## config.mk

```make
export PLATFORM = asap7
export DESIGN_NAME = mem_miss_ctrl_flat
export DESIGN_NICKNAME = d
export VERILOG_FILES = /design/src/rtl/mem_miss_ctrl_pkg.sv /design/src/rtl/mem_miss_ctrl_if.sv /design/src/rtl/mem_miss_ctrl_line_word_counter.sv /design/src/rtl/mem_miss_ctrl.sv /design/src/flat_wrapper.sv
export SDC_FILE = /design/constraint.sdc
export NUM_CORES = 1
export LEC_CHECK = 0
export BUFFER_PORTS_ARGS = -buffer_cell BUFx2_ASAP7_75t_R
export CAP_MARGIN = 10
export CORE_MARGIN = 2
export CORE_UTILIZATION = 55
export CORNER = BC
export DETAILED_ROUTE_END_ITERATION = 10
export HOLD_SLACK_MARGIN = 2.0
export PLACE_DENSITY_LB_ADDON = 0.3
export SLEW_MARGIN = 20
export SYNTH_ARGS = -nofsm -noshare
export SYNTH_HDL_FRONTEND = slang
export SYNTH_SLANG_ARGS = --single-unit
```

## constraint.sdc

```tcl
# times in ps, capacitances in fF
create_clock -name clk -period 326 [get_ports clk]
set_input_delay 16.3 -clock clk [delete_from_list [all_inputs] [get_ports clk]]
set_output_delay 16.3 -clock clk [all_outputs]
set_load 0.5 [all_outputs]
```

## src/rtl/mem_miss_ctrl_pkg.sv

```systemverilog
// Shared types and constants for the miss-service controller.
package mips_pkg;

  localparam int WORD_W             = 16;
  localparam int DEFAULT_LINE_WORDS = 4;

  typedef enum logic [1:0] {
    IDLE  = 2'd0,
    DFILL = 2'd1,
    IFILL = 2'd2,
    DONE  = 2'd3
  } miss_state_t;

endpackage

```

## src/rtl/mem_miss_ctrl_if.sv

```systemverilog
// Bundle of cache-miss, memory-port and fill signals around the miss controller.
// The master side is the controller; the slave side is caches plus memory.
interface mem_miss_if
  import mips_pkg::*;
#(
  parameter int LINE_WORDS = DEFAULT_LINE_WORDS,
  parameter int ADDR_W     = 16
);

  logic                          imiss;
  logic [ADDR_W-1:0]             imiss_addr;
  logic                          dmiss;
  logic [ADDR_W-1:0]             dmiss_addr;
  logic                          mem_ack;
  logic [WORD_W-1:0]             mem_rdata;
  logic                          mem_req;
  logic [ADDR_W-1:0]             mem_addr;
  logic                          ifill_we;
  logic                          dfill_we;
  logic [$clog2(LINE_WORDS)-1:0] fill_idx;
  logic [WORD_W-1:0]             fill_data;
  logic                          fill_done;
  logic                          hit;

  modport master (
    input  imiss, imiss_addr, dmiss, dmiss_addr, mem_ack, mem_rdata,
    output mem_req, mem_addr, ifill_we, dfill_we, fill_idx, fill_data, fill_done, hit
  );

  modport slave (
    output imiss, imiss_addr, dmiss, dmiss_addr, mem_ack, mem_rdata,
    input  mem_req, mem_addr, ifill_we, dfill_we, fill_idx, fill_data, fill_done, hit
  );

endinterface

```

## src/rtl/mem_miss_ctrl_line_word_counter.sv

```systemverilog
// Loadable word counter within a cache line; the terminal-count flag marks
// the last word so the controller knows when the line is complete.
module line_word_counter #(
  parameter int LINE_WORDS = 4
) (
  input  logic                          clk,
  input  logic                          rst_n,
  input  logic                          load_i,
  input  logic                          inc_i,
  output logic [$clog2(LINE_WORDS)-1:0] cnt_o,
  output logic                          tc_o
);

  localparam int IDX_W = $clog2(LINE_WORDS);

  logic [IDX_W-1:0] cnt_q;
  logic [IDX_W-1:0] cnt_d;

  // Next count: load clears to word 0, increment wraps naturally at the line end.
  always_comb begin
    cnt_d = cnt_q;
    if (load_i) begin
      cnt_d = '0;
    end else if (inc_i) begin
      cnt_d = cnt_q + IDX_W'(1);
    end
  end

  // Count register.
  always_ff @(posedge clk or negedge rst_n) begin
    if (!rst_n) begin
      cnt_q <= '0;
    end else begin
      cnt_q <= cnt_d;
    end
  end

  assign cnt_o = cnt_q;
  assign tc_o  = (cnt_q == IDX_W'(LINE_WORDS - 1));

endmodule

```

## src/rtl/mem_miss_ctrl.sv

```systemverilog
// Miss-service controller: arbitrates I/D line refills onto the single memory
// read port and holds the pipeline frozen (hit low) while any miss is open.
module mem_miss_ctrl
  import mips_pkg::*;
#(
  parameter int LINE_WORDS = DEFAULT_LINE_WORDS,
  parameter int ADDR_W     = 16
) (
  input logic       clk,
  input logic       rst_n,
  mem_miss_if.master bus
);

  localparam int                IDX_W       = $clog2(LINE_WORDS);
  localparam logic [ADDR_W-1:0] OFFSET_MASK = ADDR_W'(LINE_WORDS - 1);

  miss_state_t       state_q, state_d;
  logic [ADDR_W-1:0] base_q, base_d;
  logic [ADDR_W-1:0] mem_addr_q, mem_addr_d;
  logic              mem_req_q, mem_req_d;
  logic [ADDR_W-1:0] miss_base;
  logic              cnt_load;
  logic              ack_in_fill;
  logic              cnt_tc;
  logic [IDX_W-1:0]  cnt;

  // The D-miss wins arbitration because its instruction is older.
  assign miss_base   = (bus.dmiss ? bus.dmiss_addr : bus.imiss_addr) & ~OFFSET_MASK;
  assign ack_in_fill = ((state_q == DFILL) || (state_q == IFILL)) && bus.mem_ack;

  line_word_counter #(
    .LINE_WORDS(LINE_WORDS)
  ) u_cnt (
    .clk    (clk),
    .rst_n  (rst_n),
    .load_i (cnt_load),
    .inc_i  (ack_in_fill),
    .cnt_o  (cnt),
    .tc_o   (cnt_tc)
  );

  // Next-state and registered request/address computation.
  always_comb begin
    state_d    = state_q;
    base_d     = base_q;
    mem_addr_d = mem_addr_q;
    mem_req_d  = mem_req_q;
    cnt_load   = 1'b0;
    case (state_q)
      IDLE: begin
        if (bus.dmiss || bus.imiss) begin
          state_d    = bus.dmiss ? DFILL : IFILL;
          base_d     = miss_base;
          mem_addr_d = miss_base;
          mem_req_d  = 1'b1;
          cnt_load   = 1'b1;
        end
      end
      DFILL, IFILL: begin
        if (bus.mem_ack) begin
          if (cnt_tc) begin
            state_d   = DONE;
            mem_req_d = 1'b0;
          end else begin
            mem_addr_d = base_q + ADDR_W'(cnt) + ADDR_W'(1);
          end
        end
      end
      DONE: begin
        state_d = IDLE;
      end
      default: begin
        state_d = IDLE;
      end
    endcase
  end

  // State, line base and memory request registers.
  always_ff @(posedge clk or negedge rst_n) begin
    if (!rst_n) begin
      state_q    <= IDLE;
      base_q     <= '0;
      mem_addr_q <= '0;
      mem_req_q  <= 1'b0;
    end else begin
      state_q    <= state_d;
      base_q     <= base_d;
      mem_addr_q <= mem_addr_d;
      mem_req_q  <= mem_req_d;
    end
  end

  assign bus.mem_req   = mem_req_q;
  assign bus.mem_addr  = mem_addr_q;
  assign bus.dfill_we  = (state_q == DFILL) && bus.mem_ack;
  assign bus.ifill_we  = (state_q == IFILL) && bus.mem_ack;
  assign bus.fill_idx  = cnt;
  assign bus.fill_data = bus.mem_rdata;
  assign bus.fill_done = (state_q == DONE);
  assign bus.hit       = (state_q == IDLE) && !bus.imiss && !bus.dmiss;

endmodule

```

## src/flat_wrapper.sv

```systemverilog
// flat-port wrapper written by rule: the top's interface ports become plain ports
module mem_miss_ctrl_flat import mips_pkg::*;
#(
  parameter int LINE_WORDS = DEFAULT_LINE_WORDS,
  parameter int ADDR_W     = 16
)
  (clk, rst_n, bus_imiss, bus_imiss_addr, bus_dmiss, bus_dmiss_addr, bus_mem_ack, bus_mem_rdata, bus_mem_req, bus_mem_addr, bus_ifill_we, bus_dfill_we, bus_fill_idx, bus_fill_data, bus_fill_done, bus_hit);
  mem_miss_if #(.LINE_WORDS(LINE_WORDS), .ADDR_W(ADDR_W)) bus_i ();
  input logic clk;
  input logic rst_n;
  input wire logic [$bits(bus_i.imiss)-1:0] bus_imiss;
  input wire logic [$bits(bus_i.imiss_addr)-1:0] bus_imiss_addr;
  input wire logic [$bits(bus_i.dmiss)-1:0] bus_dmiss;
  input wire logic [$bits(bus_i.dmiss_addr)-1:0] bus_dmiss_addr;
  input wire logic [$bits(bus_i.mem_ack)-1:0] bus_mem_ack;
  input wire logic [$bits(bus_i.mem_rdata)-1:0] bus_mem_rdata;
  output wire logic [$bits(bus_i.mem_req)-1:0] bus_mem_req;
  output wire logic [$bits(bus_i.mem_addr)-1:0] bus_mem_addr;
  output wire logic [$bits(bus_i.ifill_we)-1:0] bus_ifill_we;
  output wire logic [$bits(bus_i.dfill_we)-1:0] bus_dfill_we;
  output wire logic [$bits(bus_i.fill_idx)-1:0] bus_fill_idx;
  output wire logic [$bits(bus_i.fill_data)-1:0] bus_fill_data;
  output wire logic [$bits(bus_i.fill_done)-1:0] bus_fill_done;
  output wire logic [$bits(bus_i.hit)-1:0] bus_hit;
  assign bus_i.imiss = bus_imiss;
  assign bus_i.imiss_addr = bus_imiss_addr;
  assign bus_i.dmiss = bus_dmiss;
  assign bus_i.dmiss_addr = bus_dmiss_addr;
  assign bus_i.mem_ack = bus_mem_ack;
  assign bus_i.mem_rdata = bus_mem_rdata;
  assign bus_mem_req = bus_i.mem_req;
  assign bus_mem_addr = bus_i.mem_addr;
  assign bus_ifill_we = bus_i.ifill_we;
  assign bus_dfill_we = bus_i.dfill_we;
  assign bus_fill_idx = bus_i.fill_idx;
  assign bus_fill_data = bus_i.fill_data;
  assign bus_fill_done = bus_i.fill_done;
  assign bus_hit = bus_i.hit;
  mem_miss_ctrl #(.LINE_WORDS(LINE_WORDS), .ADDR_W(ADDR_W)) u_core (.clk(clk), .rst_n(rst_n), .bus(bus_i));
endmodule
```

Word level (Yosys, flattened, before mapping):

Cells that the tools add are included.

* add/sub/neg operators: 3
* eq/ne operators: 8
* muxes and demuxes: 18
* reduce and logical (&&, ||, !) cells: 17

Operators with widths (count)
* 16-bit 2-to-1 mux: 4
* 16-bit case mux with 2 select lines: 1
* 16-bit by 1-bit adder with 16-bit output, second input constant: 1
* 16-bit by 2-bit adder with 16-bit output: 1
* 2-bit 2-to-1 mux: 6
* 4-bit AND reduction: 2
* 2-bit == test, second input constant: 3
* 2-bit case mux with 3 select lines: 1
* 1-bit logical AND: 5
* 1-bit 2-to-1 mux: 5
* 2-bit by 1-bit != test with 1-bit output, second input constant: 2
* 2-bit != test, second input constant: 2
* 2-bit nonzero test: 2
* 3-bit AND reduction: 1
* 2-bit by 1-bit adder with 2-bit output, second input constant: 1
* 2-bit by 1-bit == test with 1-bit output, second input constant: 1
* 1-bit zero test: 2
* 2-bit zero test: 1
* 1-bit logical OR: 2
* 1-bit case mux with 2 select lines: 1
* 2-bit AND reduction: 1
* 2-bit OR reduction: 1

* bits in registers: 35
* input bits: 53
* output and inout port bits: 39
* logic and storage cells: 51

Logic depth before layout (Yosys ltp):

Gate-level depths: netlist (run 1).

* depth after elaboration: 5
* mapped depth: 8
* mapped depth without buffers: 5

Modules after synthesis:

A second synthesis (run 1) with hierarchy kept.

* cell total of the unflattened synthesis: 256
* area total of the unflattened synthesis: 33.665 um^2

Modules (own cells, without submodules)
* mem_miss_ctrl: instances 1, cells each 244, area each 32.076 um^2, seq. area each 12.510 um^2
* line_word_counter: instances 1, cells each 12, area each 1.589 um^2, seq. area each 0.758 um^2

Least setup slack after synthesis (run 1):

OpenSTA, ideal clock, no wires.

* kind: register to register
* from: register u_core.u_cnt.cnt_q[0], in the netlist u_core.u_cnt.cnt_o[0]
* to: register u_core.mem_addr_q[15], in the netlist u_core.bus.mem_addr[15]
* library setup time: 14.9 ps
* data arrival time: 202.4 ps
* required time: 311.1 ps
* setup slack: 108.7 ps
* cell stages (with the launch flop): 8
* path buffers: 2
* period minus slack after synthesis: 217.3 ps
* path through: DFFASRHQNx1 BUFx6f OR5x1 BUFx6f OR4x1 OR3x1 XOR2x2 AO221x1

* cells in the longest elaborated chain, start to end: 5
* elaborated cells on any way between the ends: 8
* those cells by class: add/sub: 2; eq/ne: 2; mux: 3; reduce/logical: 1

RTL lines
* start: declaration: line mem_miss_ctrl_line_word_counter.sv:16 `logic [IDX_W-1:0] cnt_q;`
* start signal: assignment: line mem_miss_ctrl_line_word_counter.sv:34 `cnt_q <= cnt_d;`
* 16-bit by 2-bit adder with 16-bit output: line mem_miss_ctrl.sv:65 `mem_addr_d = base_q + ADDR_W'(cnt) + ADDR_W'(1);`
* 16-bit by 1-bit adder with 16-bit output: line mem_miss_ctrl.sv:65
* 16-bit 2-to-1 mux: line mem_miss_ctrl.sv:61 `if (cnt_tc) begin`
* 16-bit 2-to-1 mux: line mem_miss_ctrl.sv:60 `if (bus.mem_ack) begin`
* 16-bit case mux with 2 select lines: line mem_miss_ctrl.sv:49 `case (state_q)`
* end signal: assignment: line mem_miss_ctrl.sv:88 `mem_addr_q <= mem_addr_d;`
* end: declaration: line mem_miss_ctrl.sv:19 `logic [ADDR_W-1:0] mem_addr_q, mem_addr_d;`

Several ways; a longest one is shown, not always the timed one. The select of a mux whose other input is x is not followed.
A chain may end at the register's enable or synchronous reset.

Worst setup path after layout (run 1):

* from: register u_core.state_q[0]
* to: register u_core.mem_addr_q[2], in the netlist u_core.bus.mem_addr[2]

* cells in the longest elaborated chain, start to end: 4
* elaborated cells on any way between the ends: 10
* those cells by class: eq/ne: 5; mux: 1; reduce/logical: 4

RTL lines
* start: declaration: line mem_miss_ctrl.sv:17 `miss_state_t state_q, state_d;`
* start signal: assignment: line mem_miss_ctrl.sv:86 `state_q <= state_d;`
* 2-bit == test / 2-bit by 1-bit == test with 1-bit output (equally long branches): line mem_miss_ctrl.sv:49
* 2-bit OR reduction: line mem_miss_ctrl.sv:49
* 2-bit != test (no source line) / 2-bit nonzero test (equally long branches)
* 4-bit AND reduction (no source line)

Several ways; a longest one is shown, not always the timed one.

==> results.cfg, run 1 <==
[outcome]
status = complete, no violations

[timing]
period_share_pct = 76.2
hold_viol_final = 0
finClkSkew_ps = 3.12
rsz0062_at_grt = no
slew_headroom_pct = 64.9
finalSetupViolCount = 0
fmax_mhz = 4020
drv_slew = 0
fin_crit_ps = 248
tightestPinTransition_ps = 112
setup_tns_ps = 0

[grt]
grt_pass1_vias = 2224
grt_pass1_wl_mm = 1.09
overflow = 0
grtUsageTotal_pct = 6.20
grt_max_degree = 36

[cts]
cts_max_level = 2
cts_root_buf = BUFx2
clk_pin_slew_ps = 22
postCtsHoldBufs = 2
insertion_delay_ps = 38
cts_setup_buffers = 0
cts_buffers = 5
clock_path_buffers = 2
cts_tree = built
clock_sinks = 35
cts_resized = 0

[worst_setup_path]
critPathRequiredTime_ps = 352
arrival_ps = 274
max_stage_delay_ps = 63
cp_slowest_cell = DFFASRHQNx1
start_kind = register
crit_chain = XOR2x2 > OA211x2 > NOR2x1 > AO221x1 > OA21x2
worstSetupPathType = register to register
cp-end-kind = register
path_max_fanout = 16

[yosys]
yosysTopAreaCellShare_pct = 41.1
synthArstFlopShare_pct = 100
syn_inst = 242
synth.yosys.seq_area_share_pct = 41.1
ys.flop_type = DFFASRHQNx1
synth_area_per_cell_um2 = 0.133
synthesis.area_um2 = 32.3
synth_area_leaders = DFFASRHQNx1, BUFx2, AO21x1
ys_ff_latch = 35
synth_top_area_cell = DFFASRHQNx1
synth.distinct_cells = 25
synth_warnings = 1

[place]
port_buffers = 55
dp.final_hpwl_um = 517
gp_congestion = 0.557
placed_area_um2 = 36.9

[power]
p_leak_uw = 0.0190
p_per_area_nw_per_um2 = 26800
power_uw = 1010
ir_worst_vdd_v = 0.00473

[routing]
drc = 0
routed_wl_um = 669
vias = 2311
wl_per_cell_um = 1.84
post_drt_via_cell_ratio = 6.37
drt_iter0_markers = 87
drtPass1Iterations = 4
ant_nets = 0

[cells_and_area]
stdcell_area_um2 = 37.8
layout-drive-gt1-share_pct = 41.7
fin_nets = 361
fill_cells = 345
n_antenna_cell = 0
area_growth_pct = 17.1
fin_util_pct = 68.6

[floorplan]
initial_core_util_pct = 58.6
pin_count = 92
fp-row-count = 27
die_w_um = 11.7
dieHeight_um = 11.7
die-area_um2 = 136
core_area_um2 = 55.1

[min_path]
hold_path.class = input port to register

[job]
maxCapViolations = 0
path summary, 6_finish.rpt:
path / from / to / slack, ps / cells past startpoint
min in group asynchronous: rst_n / u_core.bus.mem_addr[15]$_DFFE_PN0P_ / 5 / 2
max: u_core.state_q[0]$_DFFE_PN0P_ / u_core.bus.mem_addr[2]$_DFFE_PN0P_ / 78 / 5
max reg2reg: u_core.state_q[0]$_DFFE_PN0P_ / u_core.bus.mem_addr[2]$_DFFE_PN0P_ / 78 / 5
min: bus_imiss / u_core.state_q[1]$_DFFE_PN0P_ / 4 / 3
max in group asynchronous: rst_n / u_core.bus.mem_addr[8]$_DFFE_PN0P_ / 297 / 2
min reg2reg: u_core.bus.mem_req$_DFFE_PN0P_ / u_core.bus.mem_req$_DFFE_PN0P_ / 38 / 1
Yosys cell counts (6+ instances only):
library cell	instances
OA21x2	18
OAI21x1	7
OA211x2	6
DFFASRHQNx1	35
AND2x2	19
OR3x1	6
NAND2x1	18
AO21x1	24
INVx1	22
AND3x1	12
XOR2x2	6
BUFx2	29
final cells by class:
cell class                      instances  area [um2]  share of cell area (%)
Inverter                               22       0.962                    2.55
Clock buffer                            8       0.787                    2.08
Tap cell                               54        1.57                    4.17
Timing Repair Buffer                   58        4.24                    11.2
Sequential cell                        35        13.3                    35.1
Tie cell                               35        1.53                    4.05
Multi-Input combinational cell        151        15.4                    40.8
routing by layer:
metal  up-vias  share of wire (%)  GRT usage, %  wire, um
M1         887                  -             -         -
M2        1201                 35          12.9       231
M3         160                 44          11.2       294
M4          57                 14          3.14        96
M5           6                6.9          3.26        46
M6           0                  0         0.137         0
M7           -                  0             0         0
logic make-up (layout without fill, tap and decap cells):
logic type,after synthesis,count (layout),share of synthesized area [%]
compound gates,70,70,23.1
flops,35,35,41.1
buf+inv,55,88,11.0
xor+xnor,11,11,5.46
other cells,1,35,0.135
simple gates,70,70,19.2
metrics by stage:
stage | setup slack, ps | hold WS [ps] | instances
5_1_grt | 69.2 | 2.56 | 363
3_5_place_dp | 80.7 | 32.6 | 353
2_1_floorplan | 109 | -0.603 | 276
6_report | 77.5 | 4.07 | 363
4_1_cts | 76.6 | 3.16 | 363
3_3_place_gp | 82.8 | 32.6 | 353
worst max-delay path: cells and delay by family, from the launching register on:
kind                      cells  cell delay, ps
AOI/OAI and AO/OA             3              85
DFF                           1              63
and+or+nand+nor               1              45
xor gates and xnor gates      1              41
cells in the final DEF, fill, tap and decap left out, drive strengths merged, types with 6 or more instances in the layout:
master	synthesis	routed
BUF	33	66
DFFASRHQN	35	35
TIEHI	1	35
AO21	24	24
INV	22	22
AND2	19	19
OA21	18	18
NAND2	18	18
AND3	12	12
OAI21	7	7
XOR2	6	6
OA211	6	6
OR3	6	6
where the power goes:
part,internal (uW),leakage (uW),switching [uW]
combinational,303,0.0142,230
sequential,290,0.00422,86.2
clock,52.0,0.000565,52.6
registers in the layout (all words and copies together), names as in the netlist:
| name | count |
|---|---|
| u_core.u_cnt.cnt_o | 2 |
| u_core.state_q | 2 |
| u_core.base_q | 14 |
| u_core.bus.mem_addr | 16 |
| u_core.bus.mem_req | 1 |
No activity file was read; power rests on OpenSTA's default activity.
==> inputs of run 2 (changes only) <==
- ABC_AREA: not set -> 1
- CORE_UTILIZATION: 55 -> 48
- clock period: 326 -> 215 ps (I/O delays scaled with it)
==> run 2 against run 1 <==
Against the previous run:
- core utilization down 9.7 points
- via count up 13%
- setup slack worse by 70 ps
- synthesized cell count up 31%
- cell count up 28%
- combinational power up 110%
- die area up 21%
- largest cell class unchanged
- largest power group unchanged
==> results.cfg, run 2 <==
[floorplan]
initial_core_util_pct = 49.3
die_w_um = 12.8
dieHeight_um = 12.8
core_area_um2 = 75.6
die-area_um2 = 164
fp-row-count = 32
pin_count = 92

[yosys]
ys.flop_type = DFFASRHQNx1
synth_area_per_cell_um2 = 0.118
synth_comb_area_leader = simple AND/OR/NAND/NOR gates
yosysTopAreaCellShare_pct = 35.6
ys_ff_latch = 35
synth-xor-area-share_pct = 1.33
ys_top_cells_by_count = INVx1, NOR2x1, NAND2x1
synth.distinct_cells = 26
synth_top_area_cell = DFFASRHQNx1
synthArstFlopShare_pct = 100
yosys.cell_count.top_type = INVx1
synth_area_leaders = DFFASRHQNx1, NOR2x1, OAI21x1
syn_inst = 317
yosys.area_share.simple_pct = 25.9
synth_compound_area_share_pct = 23.9
synth.yosys.seq_area_share_pct = 35.6
synthesis.area_um2 = 37.3
synthAdderAreaFrac_pct = 0
synth_warnings = 1

[cts]
cts_tree = built
cts_max_level = 2
clock_path_buffers = 2
insertion_delay_ps = 38
cts_buffers = 5
clk_pin_slew_ps = 23
cts_root_buf = BUFx2
clock_sinks = 35

[grt]
grt_use_m3_pct = 9.02
top_usage_layer = M2
grt_max_degree = 35
grt_pass1_wl_mm = 1.12
grtUsagem4_pct = 2.54
overflow = 0
grtUsageTotal_pct = 5.16
grt_pass1_vias = 2300
gr-usage-m2_pct = 12.1

[cells_and_area]
largest_reg_flops = 16
fin_nets = 454
layout-drive-gt1-share_pct = 24.7
fill_cells = 480
area_growth_pct = 19.4
register_area_um2 = 13.3
stdcell_area_um2 = 44.5
multi_input_area_um2 = 19.0
layout_common_cells = BUFx2, INVx1, NOR2x1, NAND2x1
n_antenna_cell = 0
final_common_cell = BUFx2

[timing]
rsz0062_at_grt = no
fmax_mhz = 4820
finClkSkew_ps = 3.51
setup_tns_ps = 0
tightestPinTransition_ps = 123
fin_crit_ps = 207
fin_ws_ps = 7.70
period_share_pct = 96.4
drv_slew = 0
hold_viol_final = 0
finalSetupViolCount = 0
slew_headroom_pct = 61.7

[routing]
drc = 0
ant_nets = 0
drtPass1Iterations = 3
wl_per_cell_um = 1.47
post_drt_via_cell_ratio = 5.61
routed_wl_um = 683
vias = 2609
drt_iter0_markers = 52

[worst_setup_path]
start_kind = register
cp-end-kind = register
rr_worst_depth = 7
r2r_start = u_core.state_q[1]$_DFFE_PN0P_
reg2reg_to = u_core.bus.mem_addr[11]$_DFFE_PN0P_
r2r_slack_ps = 8
arrival_ps = 232
crit_start = u_core.state_q[1]$_DFFE_PN0P_
critPathRequiredTime_ps = 240
worstSetupPathType = register to register
cp-endpoint = u_core.bus.mem_addr[11]$_DFFE_PN0P_
path_max_fanout = 19

[power]
p_leak_uw = 0.0207
ir_worst_vdd_v = 0.00923
p_per_area_nw_per_um2 = 41100

[outcome]
status = complete, no violations

[place]
port_buffers = 55
pre_cts_ws_ps = 9.76
placed_area_um2 = 43.3
gp_congestion = 0.554
dp.final_hpwl_um = 567

[min_path]
hold_path.class = input port to register

[job]
maxCapViolations = 0
run 2: cell count changes in the layout (fill, tap and decap cells not counted), sizes merged, moves of 6 or more:
cell,delta
NOR2,+44
INV,+38
OAI21,+26
NAND2,+19
OA21,-16
BUF,+12
AOI21,+10
AND3,-9
AND2,-8
AO21,+8
OA211,-6
run 2: logic make-up after synthesis:
logic type | after synthesis
flip-flops | 35
other | 1
buffers and inverters | 88
XOR/XNOR | 3
AND/OR/NAND/NOR | 106
AO/OA/AOI/OAI | 84
run 2: how the worst min path moves through the flow:
stage | startpoint | to | slack [ps] | cells after the start
floorplan | rst_n | u_core.base_q[10]$_DFFE_PN0P_ | -6 | 0
global placement | bus_mem_rdata[0] | bus_fill_data[0] | 22 | 0
detailed placement | bus_mem_rdata[0] | bus_fill_data[0] | 22 | 0
CTS | bus_imiss_addr[15] | u_core.base_q[15]$_DFFE_PN0P_ | 3 | 4
global route | bus_imiss_addr[15] | u_core.base_q[15]$_DFFE_PN0P_ | 2 | 4
finish | bus_imiss_addr[15] | u_core.base_q[15]$_DFFE_PN0P_ | 3 | 4
run 2: where the power goes:
part           internal [uW]  total [uW]  switching (uW)  leakage, uW
combinational            461        1120             657       0.0160
clock                   83.5         162            78.9     0.000598
sequential               433         547             114      0.00407
total                    977        1830             851       0.0207
run 2: layer usage:
metal	routed length (um)	up-vias	share of wire, %
M5	28	2	4.1
M2	283	1336	41
M3	291	136	43
M6	0	0	0
M4	80	47	12
M1	-	1088	-
M7	0	-	0
run 2: repair_timing:
action	CTS	global route
gates resized for setup	0	1
endpoints found under the hold margin	37	0
endpoints found under the setup margin	0	10
hold buffers	6	0
setup buffers	0	0
run 2: final cells by class:
class | instances | share of cell area, %
Clock buffer | 7 | 1.74
Inverter | 60 | 6.09
Multi-Input combinational cell | 193 | 42.8
Sequential cell | 35 | 29.8
Tap cell | 64 | 4.19
Tie cell | 35 | 3.44
Timing Repair Buffer | 71 | 12.0
run 2: stage by stage:
stage                     std cells  utilization, %  total power, uW  hold slack, ps
after floorplan                 351               -             1510           -6.15
after global placement          452            57.3             1670            21.5
after detailed placement        452            57.3             1680            21.5
after CTS                       465            58.9             1840            2.61
after global routing            465            58.9             1910            2.15
final                           465            58.9             1830            3.07
run 2: worst max-delay path: stages (launching register included):
cell and delay [ps]:
DFFASRHQNx1 62, XNOR2x1 27, INVx3 10, NAND2x2 10, OAI21x1 13, BUFx3 37, OAI21x1 17, OAI21x1 12
